===== config.mk =====
export PLATFORM = ihp-sg13g2
export DESIGN_NAME = mux2_rr_arbiter
export DESIGN_NICKNAME = d
export VERILOG_FILES = /design/src/rtl/mux2_rr_arbiter.sv
export SDC_FILE = /design/constraint.sdc
export NUM_CORES = 1
export LEC_CHECK = 0
export BUFFER_PORTS_ARGS = -buffer_cell sg13g2_buf_4
export CAP_MARGIN = 10
export CORE_AREA = 20 20 83 86
export CTS_CLUSTER_DIAMETER = 150
export DETAILED_ROUTE_END_ITERATION = 8
export DIE_AREA = 0 0 103 106
export GPL_TIMING_DRIVEN = 0
export PLACE_DENSITY = 0.83
export SLEW_MARGIN = 10
export SYNTH_ARGS = -nofsm -noshare
export SYNTH_HDL_FRONTEND = slang
export SYNTH_SLANG_ARGS = --single-unit

===== constraint.sdc =====
create_clock -name clk -period 0.9 [get_ports clk]
set_clock_uncertainty 0.05 [all_clocks]
set_input_delay 0.27 -clock clk [delete_from_list [all_inputs] [get_ports clk]]
set_output_delay 0.27 -clock clk [all_outputs]
set_load 0.005 [all_outputs]

===== src/rtl/mux2_rr_arbiter.sv =====
// Two-source round-robin arbiter feeding a registered output beat; owner change costs one idle cycle except direct A<->B hand-off.
// Latency valid->y is 2 cycles from IDLE, 1 cycle while owning; y_valid & ~y_ready holds y and drops the owner's ready.
module mux2_rr_arbiter #(
   parameter int WIDTH     = 8,
   parameter int MAX_BURST = 4
) (
   input  logic             clk,
   input  logic             rst,
   input  logic             a_valid,
   input  logic [WIDTH-1:0] a_data,
   output logic             a_ready,
   input  logic             b_valid,
   input  logic [WIDTH-1:0] b_data,
   output logic             b_ready,
   output logic             y_valid,
   output logic [WIDTH-1:0] y_data,
   input  logic             y_ready,
   output logic             sel
);

   localparam int CW = $clog2(MAX_BURST + 1);

   typedef enum logic [1:0] {
      IDLE  = 2'd0,
      OWN_A = 2'd1,
      OWN_B = 2'd2
   } state_t;

   state_t           state_q, state_d;
   logic             sel_q, sel_d;
   logic             y_valid_q, y_valid_d;
   logic [WIDTH-1:0] y_data_q, y_data_d;
   logic [CW-1:0]    cnt_q, cnt_d;
   logic             last_b_q, last_b_d;   // 1: B was served most recently

   logic             own_b;
   logic             own_valid;
   logic             oth_valid;
   logic [WIDTH-1:0] own_data;
   logic             own_rdy;
   logic             xfer;
   state_t           other_state;

   always_comb begin
      state_d     = state_q;
      sel_d       = sel_q;
      y_valid_d   = y_valid_q;
      y_data_d    = y_data_q;
      cnt_d       = cnt_q;
      last_b_d    = last_b_q;
      a_ready     = 1'b0;
      b_ready     = 1'b0;
      xfer        = 1'b0;

      own_b       = (state_q == OWN_B);
      own_valid   = own_b ? b_valid : a_valid;
      oth_valid   = own_b ? a_valid : b_valid;
      own_data    = own_b ? b_data  : a_data;
      other_state = own_b ? OWN_A   : OWN_B;
      own_rdy     = ~y_valid_q | y_ready;

      case (state_q)
         IDLE: begin
            cnt_d = '0;
            // On a tie the source not served last wins.
            if (a_valid && (!b_valid || last_b_q)) begin
               state_d = OWN_A;
            end else if (b_valid) begin
               state_d = OWN_B;
            end
         end
         OWN_A, OWN_B: begin
            a_ready = !own_b && own_rdy;
            b_ready =  own_b && own_rdy;
            xfer    = own_valid && own_rdy;
            if (!own_valid) begin
               state_d = oth_valid ? other_state : IDLE;
               cnt_d   = '0;
            end else if (xfer) begin
               last_b_d = own_b;
               if (cnt_q == CW'(MAX_BURST - 1)) begin
                  // Burst limit: yield only if the other side is waiting.
                  cnt_d = '0;
                  if (oth_valid) begin
                     state_d = other_state;
                  end
               end else begin
                  cnt_d = cnt_q + CW'(1);
               end
            end
         end
         default: begin
            state_d = IDLE;
            cnt_d   = '0;
         end
      endcase

      if (xfer) begin
         y_data_d  = own_data;
         y_valid_d = 1'b1;
      end else if (y_valid_q && y_ready) begin
         y_valid_d = 1'b0;
      end

      if (state_d == OWN_A) begin
         sel_d = 1'b0;
      end else if (state_d == OWN_B) begin
         sel_d = 1'b1;
      end
   end

   always_ff @(posedge clk) begin
      if (rst) begin
         state_q   <= IDLE;
         sel_q     <= 1'b0;
         y_valid_q <= 1'b0;
         y_data_q  <= '0;
         cnt_q     <= '0;
         last_b_q  <= 1'b1;
      end else begin
         state_q   <= state_d;
         sel_q     <= sel_d;
         y_valid_q <= y_valid_d;
         y_data_q  <= y_data_d;
         cnt_q     <= cnt_d;
         last_b_q  <= last_b_d;
      end
   end

   assign y_valid = y_valid_q;
   assign y_data  = y_data_q;
   assign sel     = sel_q;

endmodule

Word-level counts from Yosys, hierarchy flattened
Index checks and enable logic that the tools add are counted.
{"block": "op_classes", "add_sub_neg": 1, "n_mux": 18, "bitwise_logic": 4, "n_eq_ne": 5, "reduce_logical": 14}
{"cell": "2-to-1 mux 2 bit", "count": 8}
{"cell": "2-to-1 mux 8 bit", "count": 1}
{"cell": "2-to-1 mux 1 bit", "count": 7}
{"cell": "logical AND 1 bit", "count": 5}
{"cell": "== test 2 x 1 -> 1 bit (second input constant)", "count": 2}
{"cell": "== test 2 bit (second input constant)", "count": 2}
{"cell": "case mux 2 bit (2 select lines)", "count": 1}
{"cell": "OR reduction 2 bit", "count": 2}
{"cell": "adder 3 x 1 -> 3 bit (second input constant)", "count": 1}
{"cell": "== test 3 x 2 -> 1 bit (second input constant)", "count": 1}
{"cell": "2-to-1 mux 3 bit", "count": 1}
{"cell": "inverter 1 bit", "count": 3}
{"cell": "AND reduction 3 bit", "count": 1}
{"cell": "OR reduction 3 bit", "count": 1}
{"cell": "zero test 1 bit", "count": 2}
{"cell": "zero test 2 bit", "count": 1}
{"cell": "nonzero test 2 bit", "count": 1}
{"cell": "logical OR 1 bit", "count": 1}
{"cell": "bitwise OR 1 bit", "count": 1}
{"block": "totals", "register_bits": 16, "inputBits": 21, "word_cells": 48}

Depth between registers and ports, before layout
Gate-level depths: netlist (run 1).
{"block": "logic_depth", "depth_word": 9, "ltp_mapped": 6, "depth_no_buf": 5}

Worst setup path after synthesis (run 1)
OpenSTA, ideal clock, no wires.
{"block": "synth_path", "path_kind": "flip-flop to flip-flop", "start": "reg state_q[1]", "end": "reg cnt_q[1]", "n_path_buf": 1, "stages_incl_launch_ff": 7, "setup_time_ns": 0.117, "slack_ns": -0.094, "arrival_time_ns": 0.828, "synth_period_minus_slack_ns": 0.994, "cell_sequence": "dfrbpq_1 nand2b_1 buf_8 mux2_1 nand3_1 xnor2_1 and2_1"}
{"block": "synth_between", "elab_chain_len": 4}
{"element": "start: declaration", "line_no": "29", "text": "state_t state_q, state_d;"}
{"element": "start signal: assignment", "line_no": "121", "text": "state_q <= state_d;"}
{"element": "== test 2 bit or == test 2 x 1 -> 1 bit (tied branches)", "line_no": "55, 62"}
{"element": "OR reduction 2 bit or 2-to-1 mux 1 bit (tied branches)", "line_no": "62, 56"}
{"element": "inverter 1 bit (no line)"}
{"element": "OR reduction 3 bit (no line)"}
{"element": "end signal: assignment", "line_no": "125", "text": "cnt_q <= cnt_d;"}
{"element": "end: declaration", "line_no": "33", "text": "logic [CW-1:0] cnt_q, cnt_d;"}
Parallel ways exist; a longest one is shown, timed or not.
A chain may end at the register's enable or synchronous reset.

Worst setup path after layout (run 1)
{"block": "layout_path", "start": "reg state_q[0]", "end": "out b_ready"}
{"block": "layout_between", "elab_chain_len": 3}
{"element": "== test 2 bit or == test 2 x 1 -> 1 bit (tied branches)", "line_no": "55, 62"}
{"element": "OR reduction 2 bit or logical AND 1 bit (tied branches)", "line_no": "62, 74"}
{"element": "2-to-1 mux 1 bit *", "line_no": "62", "text": "case (state_q)"}
{"element": "end: declaration", "line_no": "14", "text": "output logic b_ready,"}
Mark *: on every way between the ends. The rest lies on a longest branch, timed or not.

==> results of run 1 <==
## cell usage after synthesis
master and count:
nor2_2 1, inv_1 5, dfrbpq_1 16, nand4_1 1, a21o_1 1, nor3_1 9, mux2_1 9, xnor2_1 2
or2_1 1, a22oi_1 1, buf_1 1, and2_1 4, nor3_2 1, nor2b_1 3, buf_4 1, nand2b_1 4
tiehi 1, o21ai_1 2, nor4_1 2, a21oi_1 3, nor2b_2 2, nand3_1 1, a221oi_1 3, buf_8 1
and3_1 1, nand2_1 2, nor2_1 21
## cell usage in the layout (no fill, tap or decap), types with 3 or more instances in the layout
cell type and instances:
and2_1 4, buf_1 18, a221oi_1 3, nor2b_2 3
buf_8 6, buf_2 14, mux2_1 9, dfrbpq_2 5
nor2_2 16, tiehi 16, nor3_2 8, nor2_1 6
inv_1 5, buf_4 31, nand2b_1 4, dfrbpq_1 11
## kinds of logic (layout without fill, tap and decap cells)
family | after synthesis | count (layout) | share of synthesized area, %
DFF | 16 | 16 | 48.0
xor gates and xnor gates | 2 | 2 | 1.78
muxes | 9 | 9 | 10.0
AOI/OAI and AO/OA | 10 | 10 | 6.89
and+or+nand+nor | 53 | 53 | 28.4
buffers and inverters | 8 | 75 | 4.44
other | 1 | 16 | 0.444
## metal layers
| layer | track usage, % | vias to the layer above |
|---|---|---|
| Metal5 | 0 | - |
| Metal4 | 0.184 | 0 |
| Metal3 | 6.55 | 48 |
| Metal2 | 18.8 | 479 |
| Metal1 | - | 497 |
## worst max-delay path: cells and delay by family (launching register included)
family / cells / cell delay [ns]
buf+inv: 3 / 0.26
flops: 1 / 0.21
simple gates: 2 / 0.21
## power by group through the flow
stage	combinational (mW)	clock (mW)	sequential [mW]
floorplan	0.125	0	1.04
global placement	0.240	0	1.04
detailed placement	0.252	0	1.04
CTS	0.317	0.321	1.03
global route	0.390	0.358	1.03
finish	0.364	0.325	1.03
## timing repair
action	CTS	global route
setup buffers	20	5
gates cloned	0	0
endpoints found under the hold margin	0	0
pin swaps	17	17
setup endpoints to repair	17	19
resized for setup	30	23
## area by class of cell
class,count,share of cell area (%)
multi-input combinational,74,33.2
buffer,2,1.13
sequential,16,28.9
inverter,5,0.993
tie,16,4.24
clock buffer,8,2.45
timing repair buffer,60,29.1
## through the flow
stage | TNS (ns) | hold WS (ns)
floorplan | -0.254 | 0.237
global placement | -2.04 | 0.258
detailed placement | -3.78 | 0.258
finish | -3.84 | 0.199
CTS | -2.70 | 0.189
global route | -4.69 | 0.178
## worst max-delay path by stage
| stage | start | to | slack (ns) | cells after the start |
|---|---|---|---|---|
| after floorplan | state_q[0]$_SDFF_PP0_ | cnt_q[1]$_SDFFE_PP0P_ | -0.06 | 6 |
| after global placement | y_ready | sel$_SDFFE_PP0P_ | -0.21 | 6 |
| after detailed placement | b_valid | y_data[2]$_SDFFE_PP0P_ | -0.31 | 7 |
| after CTS | state_q[0]$_SDFF_PP0_ | b_ready | -0.25 | 5 |
| after global routing | state_q[0]$_SDFF_PP0_ | b_ready | -0.32 | 5 |
| final | state_q[0]$_SDFF_PP0_ | b_ready | -0.28 | 5 |
## flip-flops by register name, summed over array words and instances, names as in the netlist
signal	flops
sel	1
last_b_q	1
cnt_q	3
y_valid	1
y_data	8
state_q	2
==> results by group, run 1 <==
Global route
  – First-pass GRT wire length: 6.53 mm
  – Antenna violations before repair: 0
  – Total gr overflow: 0
  – GR Util All Layers: 5.90%
  – Vias in the first global route: 950
  – Largest net degree at the start of global routing: 9

Power and ir drop
  – Sw frac: between 20 and 25%
  – Peak VDD IR: between 0.002 and 0.003 V
  – Total net switching power: between 300 and 400 uW
  – P_int: between 1 and 1.5 mW
  – Clock power share: 18.9%
  – P per Cell Area: roughly 630 nW/um2
  – Tot Pwr: 1.72 mW
  – Comb pwr share: 21.1%
  – Static Leakage: 91.0 nW
  – Register share of total power: 60.0%

Floorplan
  – Rows: 16
  – Die Footprint: 10,900 um2
  – Die W: between 100 and 150 um
  – Tap Cells: 0
  – Initial core utilization: 43.3%
  – Placeable Area: 3770 um2
  – Die Ht: 106 um
  – Ports: 33

Logic synthesis
  – #FFs+latches synth: 16
  – Sequential share of the synthesized area: 48.0%
  – Top-area cell type share of the netlist area: 48.0%
  – Leading post-synthesis cells by cell area: dfrbpq_1 48%, mux2_1 10%, nor2_1 9.3%, nor3_1 5.0%, a221oi_1 2.7%
  – Post-synth top area cell: dfrbpq_1
  – Distinct cells, synth: 27
  – Syn. warnings: 1
  – Syn avg cell area: roughly 16 um2
  – Gate Count Post-Synth: 99
  – Synth Cell Area: about 1600 um2

STA
  – RSZ-0062 raised after global routing: yes
  – Final worst-path cycle share: 131%
  – Final Hold Viols: 0
  – Slew HR: between 90% and 100%
  – Max-fanout violation count: 0
  – Fin. max-slew vios: 0
  – Min Clock Period, post-route: 1.18 ns
  – Setup ws final: -0.282 ns
  – Setup violations, final: 19
  – F_max: around 850 MHz
  – Slew @ Worst Pin: 0.236 ns

Cells and area
  – Non-filler instance count after layout: ~180
  – Final instance area: 2740 um2
  – Fill cells: about 160
  – Flip-flop and latch area: 793 um2
  – Share of layout cells above drive strength 1: slightly below 50%
  – Area of the multi-input gates: 909 um2
  – Total Nets Final: between 200 and 250
  – Synth-to-layout area growth: 67.8%
  – ANT cells: 0
  – Core Util, Final: 72.6%

Setup path
  – Reg2reg end: last_b_q$_SDFFE_PP1P_
  – Most common cell on crit path: buf_8
  – Worst path max stage delay: around 0.21 ns
  – CP Class: flip-flop to output pin
  – R2R cell count: 7
  – Peak fanout along the critical path: 2
  – R2R Setup Slk: -0.27 ns
  – Worst path cell trace: nand2b_1 > buf_8 > buf_16 > nor2_2 > buf_8
  – Slowest cell on crit path: dfrbpq_2
  – FF-to-FF Start: state_q[0]$_SDFF_PP0_
  – Req. time, crit path: 0.58 ns
  – Arrival time of the worst setup path: between 0.8 and 0.9 ns
  – CP endpoint kind: output pin
  – CP startpoint kind: flip-flop

Job
  – Max-cap viol count: 0

Detailed routing
  – Detailed-route via count: 1,024
  – DRC: 0
  – Highest routed layer: Metal4
  – Metal2 WL: 3.03 mm
  – Post-DRT Antenna Nets: 0
  – WL/cell: 26.5 um
  – DR vias/cell: 5.66
  – Pre-Repair DR Iteration Count: 4
  – Routed wl Metal3: between 1.5 and 2 mm
  – Total wire length: about 4.8 mm
  – Initial DRC count: 64
  – WL Metal4: between 200 and 250 um

Clock network
  – Cts hold-fix bufs: 0
  – Clock buffer count from CTS: 5
  – # clock sinks: 16
  – Clock latency on the worst-skew pair: 0.20 ns
  – Clock Path Buffers: 2
  – CTS tree: built
  – Root buffer cell: buf_2
  – Worst-path clk slew: 0.05 ns
  – H-tree levels: 2

Worst hold path
  – Cell count of the worst hold path: 2
  – Hold_sp: rst
  – Worst hold path class: input port to flip-flop
  – Hold endpoint: y_data[6]$_SDFFE_PP0P_

Place
  – Post-DP Area: 2230 um2
  – PortBufs: 32
  – # placed instances: 149
  – Routability cong.: 0.500
  – DP HPWL: slightly below 3 mm
  – Worst slack at placement: -0.312 ns

Outcome
  – Status: finished with violations
  – Failing checks: setup timing
Note: power is estimated with default switching activity, not from simulation.
==> inputs of run 2 (changes only) <==
--- a/config.mk
+++ b/config.mk
@@ -7,10 +7,10 @@
 export LEC_CHECK = 0
 export BUFFER_PORTS_ARGS = -buffer_cell sg13g2_buf_4
 export CAP_MARGIN = 10
-export CORE_AREA = 20 20 83 86
+export CORE_AREA = 18 18 81 84
 export CTS_CLUSTER_DIAMETER = 150
 export DETAILED_ROUTE_END_ITERATION = 8
-export DIE_AREA = 0 0 103 106
+export DIE_AREA = 0 0 99 102
 export GPL_TIMING_DRIVEN = 0
 export PLACE_DENSITY = 0.83
 export SLEW_MARGIN = 10
==> run 2 against run 1 <==
The run still ends with setup timing unresolved. Sequential cell count unchanged. Non-clock buffer count increased by 6. Sequential power about the same. Fmax increased by 8.1%. Cell count increased by 3.3%. Clock power decreased by 4%. Highest routed layer unchanged.
==> results by group, run 2 (synthesis gave the netlist of run 1 again) <==
Power and ir drop
  – P_int: 1.37 mW
  – Clock power share: 18.4%
  – Tot Pwr: 1.70 mW
  – Static Leakage: 101 nW
  – P per Cell Area: 619 nW/um2
  – Sw frac: 19.5%
  – Total net switching power: 333 uW
  – Peak VDD IR: 0.00393 V
  – Comb pwr share: 20.9%
  – Register share of total power: 60.7%

Worst hold path
  – Worst hold path class: input port to flip-flop

Global route
  – First-pass GRT wire length: 6.88 mm
  – Metal2 GRT Util: 17.5%
  – Total gr overflow: 0
  – GR Util All Layers: 6.50%
  – GRT Metal4 Usage: 1.60%
  – Gr busiest metal: Metal2
  – Largest net degree at the start of global routing: 9
  – Vias in the first global route: around 1,000
  – Antenna violations before repair: 0
  – Metal3 GRT Util: 8.03%

Clock network
  – Root buffer cell: buf_2
  – Clock latency on the worst-skew pair: 0.19 ns
  – CTS tree: built
  – H-tree levels: 2
  – Clock Path Buffers: 2
  – Worst-path clk slew: 0.05 ns
  – Cts hold-fix bufs: 0
  – Clock buffer count from CTS: 5
  – # clock sinks: 16

Detailed routing
  – Routed wl Metal3: 1.40 mm
  – Post-DRT Antenna Nets: 0
  – Detailed-route via count: just under 1,000
  – Initial DRC count: 84
  – Metal2 WL: 2.68 mm
  – WL/cell: between 20 and 25 um
  – Total wire length: approximately 4.5 mm
  – DR vias/cell: 5.26
  – WL Metal4: 433 um
  – DRC: 0
  – Pre-Repair DR Iteration Count: 4

STA
  – F_max: 914 MHz
  – Fin. max-slew vios: 0
  – Final worst-path cycle share: 122%
  – Max-fanout violation count: 0
  – Min Clock Period, post-route: roughly 1.1 ns
  – Slew HR: roughly nine tenths
  – Setup violations, final: 19
  – Setup ws final: -0.194 ns
  – Hold_ws: 0.187 ns
  – Setup TNS: -2.36 ns
  – Slew @ Worst Pin: 0.223 ns
  – RSZ-0062 raised after global routing: yes
  – Final Hold Viols: 0

Floorplan
  – Placeable Area: 4010 um2
  – Initial core utilization: slightly above 40%
  – Die Ht: 102 um
  – Die W: about 99 um
  – Rows: 17
  – Ports: 33
  – Die Footprint: 10,100 um2
  – Tap Cells: 0

Setup path
  – Req. time, crit path: between 0.9 and 1 ns
  – Arrival time of the worst setup path: ~1.1 ns
  – R2R Setup Slk: -0.19 ns
  – Peak fanout along the critical path: 5
  – CP startpoint kind: flip-flop
  – CP endpoint kind: flip-flop
  – CP Class: flip-flop to flip-flop

Place
  – DP HPWL: roughly 3.0 mm
  – Routability cong.: 0.490
  – PortBufs: 32

Outcome
  – Failing checks: setup timing
  – Status: finished with violations

Cells and area
  – Share of layout cells above drive strength 1: between 40% and 50%
  – Total Nets Final: 207
  – Max reg flops: 8
  – Most common library cell in the layout ignoring fill and taps: buf_4
  – ANT cells: 0
  – Synth-to-layout area growth: 68.4%
  – Commonest cells after routing, fill and taps aside: 29 x buf_4, 27 x buf_1, 16 x tiehi, 12 x nor2_2, 12 x buf_2
  – Fill cells: 196

Job
  – Max-cap viol count: 0
## run 2: layout make-up
type	count	area (um2)	area share, %
Inverter	5	27.2	0.989
Timing Repair Buffer	67	840	30.5
Tie cell	16	116	4.22
Sequential cell	16	793	28.8
Clock buffer	8	67.1	2.44
Multi-Input combinational cell	74	900	32.7
Buffer	1	7.26	0.264
## run 2: path summary, 6_finish.rpt
path	startpoint	end	cells past startpoint
worst max-delay path	y_valid$_SDFFE_PP0P_	state_q[0]$_SDFF_PP0_	5
worst min-delay path	rst	y_data[6]$_SDFFE_PP0P_	2
worst max register to register	y_valid$_SDFFE_PP0P_	state_q[0]$_SDFF_PP0_	5
worst min register to register	y_data[7]$_SDFFE_PP0P_	y_data[7]$_SDFFE_PP0P_	2
## run 2: stage by stage
step	area, um2	instances	util (%)	setup WS, ns
2_1_floorplan	1750	114	-	-0.0576
3_3_place_gp	2210	146	55.1	-0.212
3_5_place_dp	2230	149	55.7	-0.374
4_1_cts	2620	178	65.3	-0.141
5_1_grt	2750	187	68.6	-0.249
6_report	2750	187	68.6	-0.194
## run 2: what timing repair did
action | 4_1_cts | 5_1_grt
endpoints found under the setup margin | 17 | 19
pin swaps | 24 | 16
hold endpoints to repair | 0 | 0
setup buffers | 23 | 9
gates resized for setup | 35 | 11
## run 2: routing by layer
| layer | part of all wire [%] | vias to the layer above |
|---|---|---|
| Metal4 | 9.6 | 0 |
| Metal2 | 59 | 421 |
| Metal3 | 31 | 51 |
| Metal1 | - | 511 |
| Metal5 | 0 | - |
## run 2: worst max-delay path, cell delays in order, from the launching register on
cell,delay (ns)
dfrbpq_2,0.20
nor2b_2,0.11
nor3_2,0.13
o21ai_1,0.11
a221oi_1,0.21
nor2b_1,0.16
## run 2: power groups by stage
stage               clock network [mW]  logic [mW]  registers, mW
floorplan                            0       0.125           1.04
global placement                     0       0.239           1.04
detailed placement                   0       0.253           1.05
CTS                              0.318       0.321           1.03
global route                     0.363       0.384           1.03
finish                           0.313       0.356           1.03
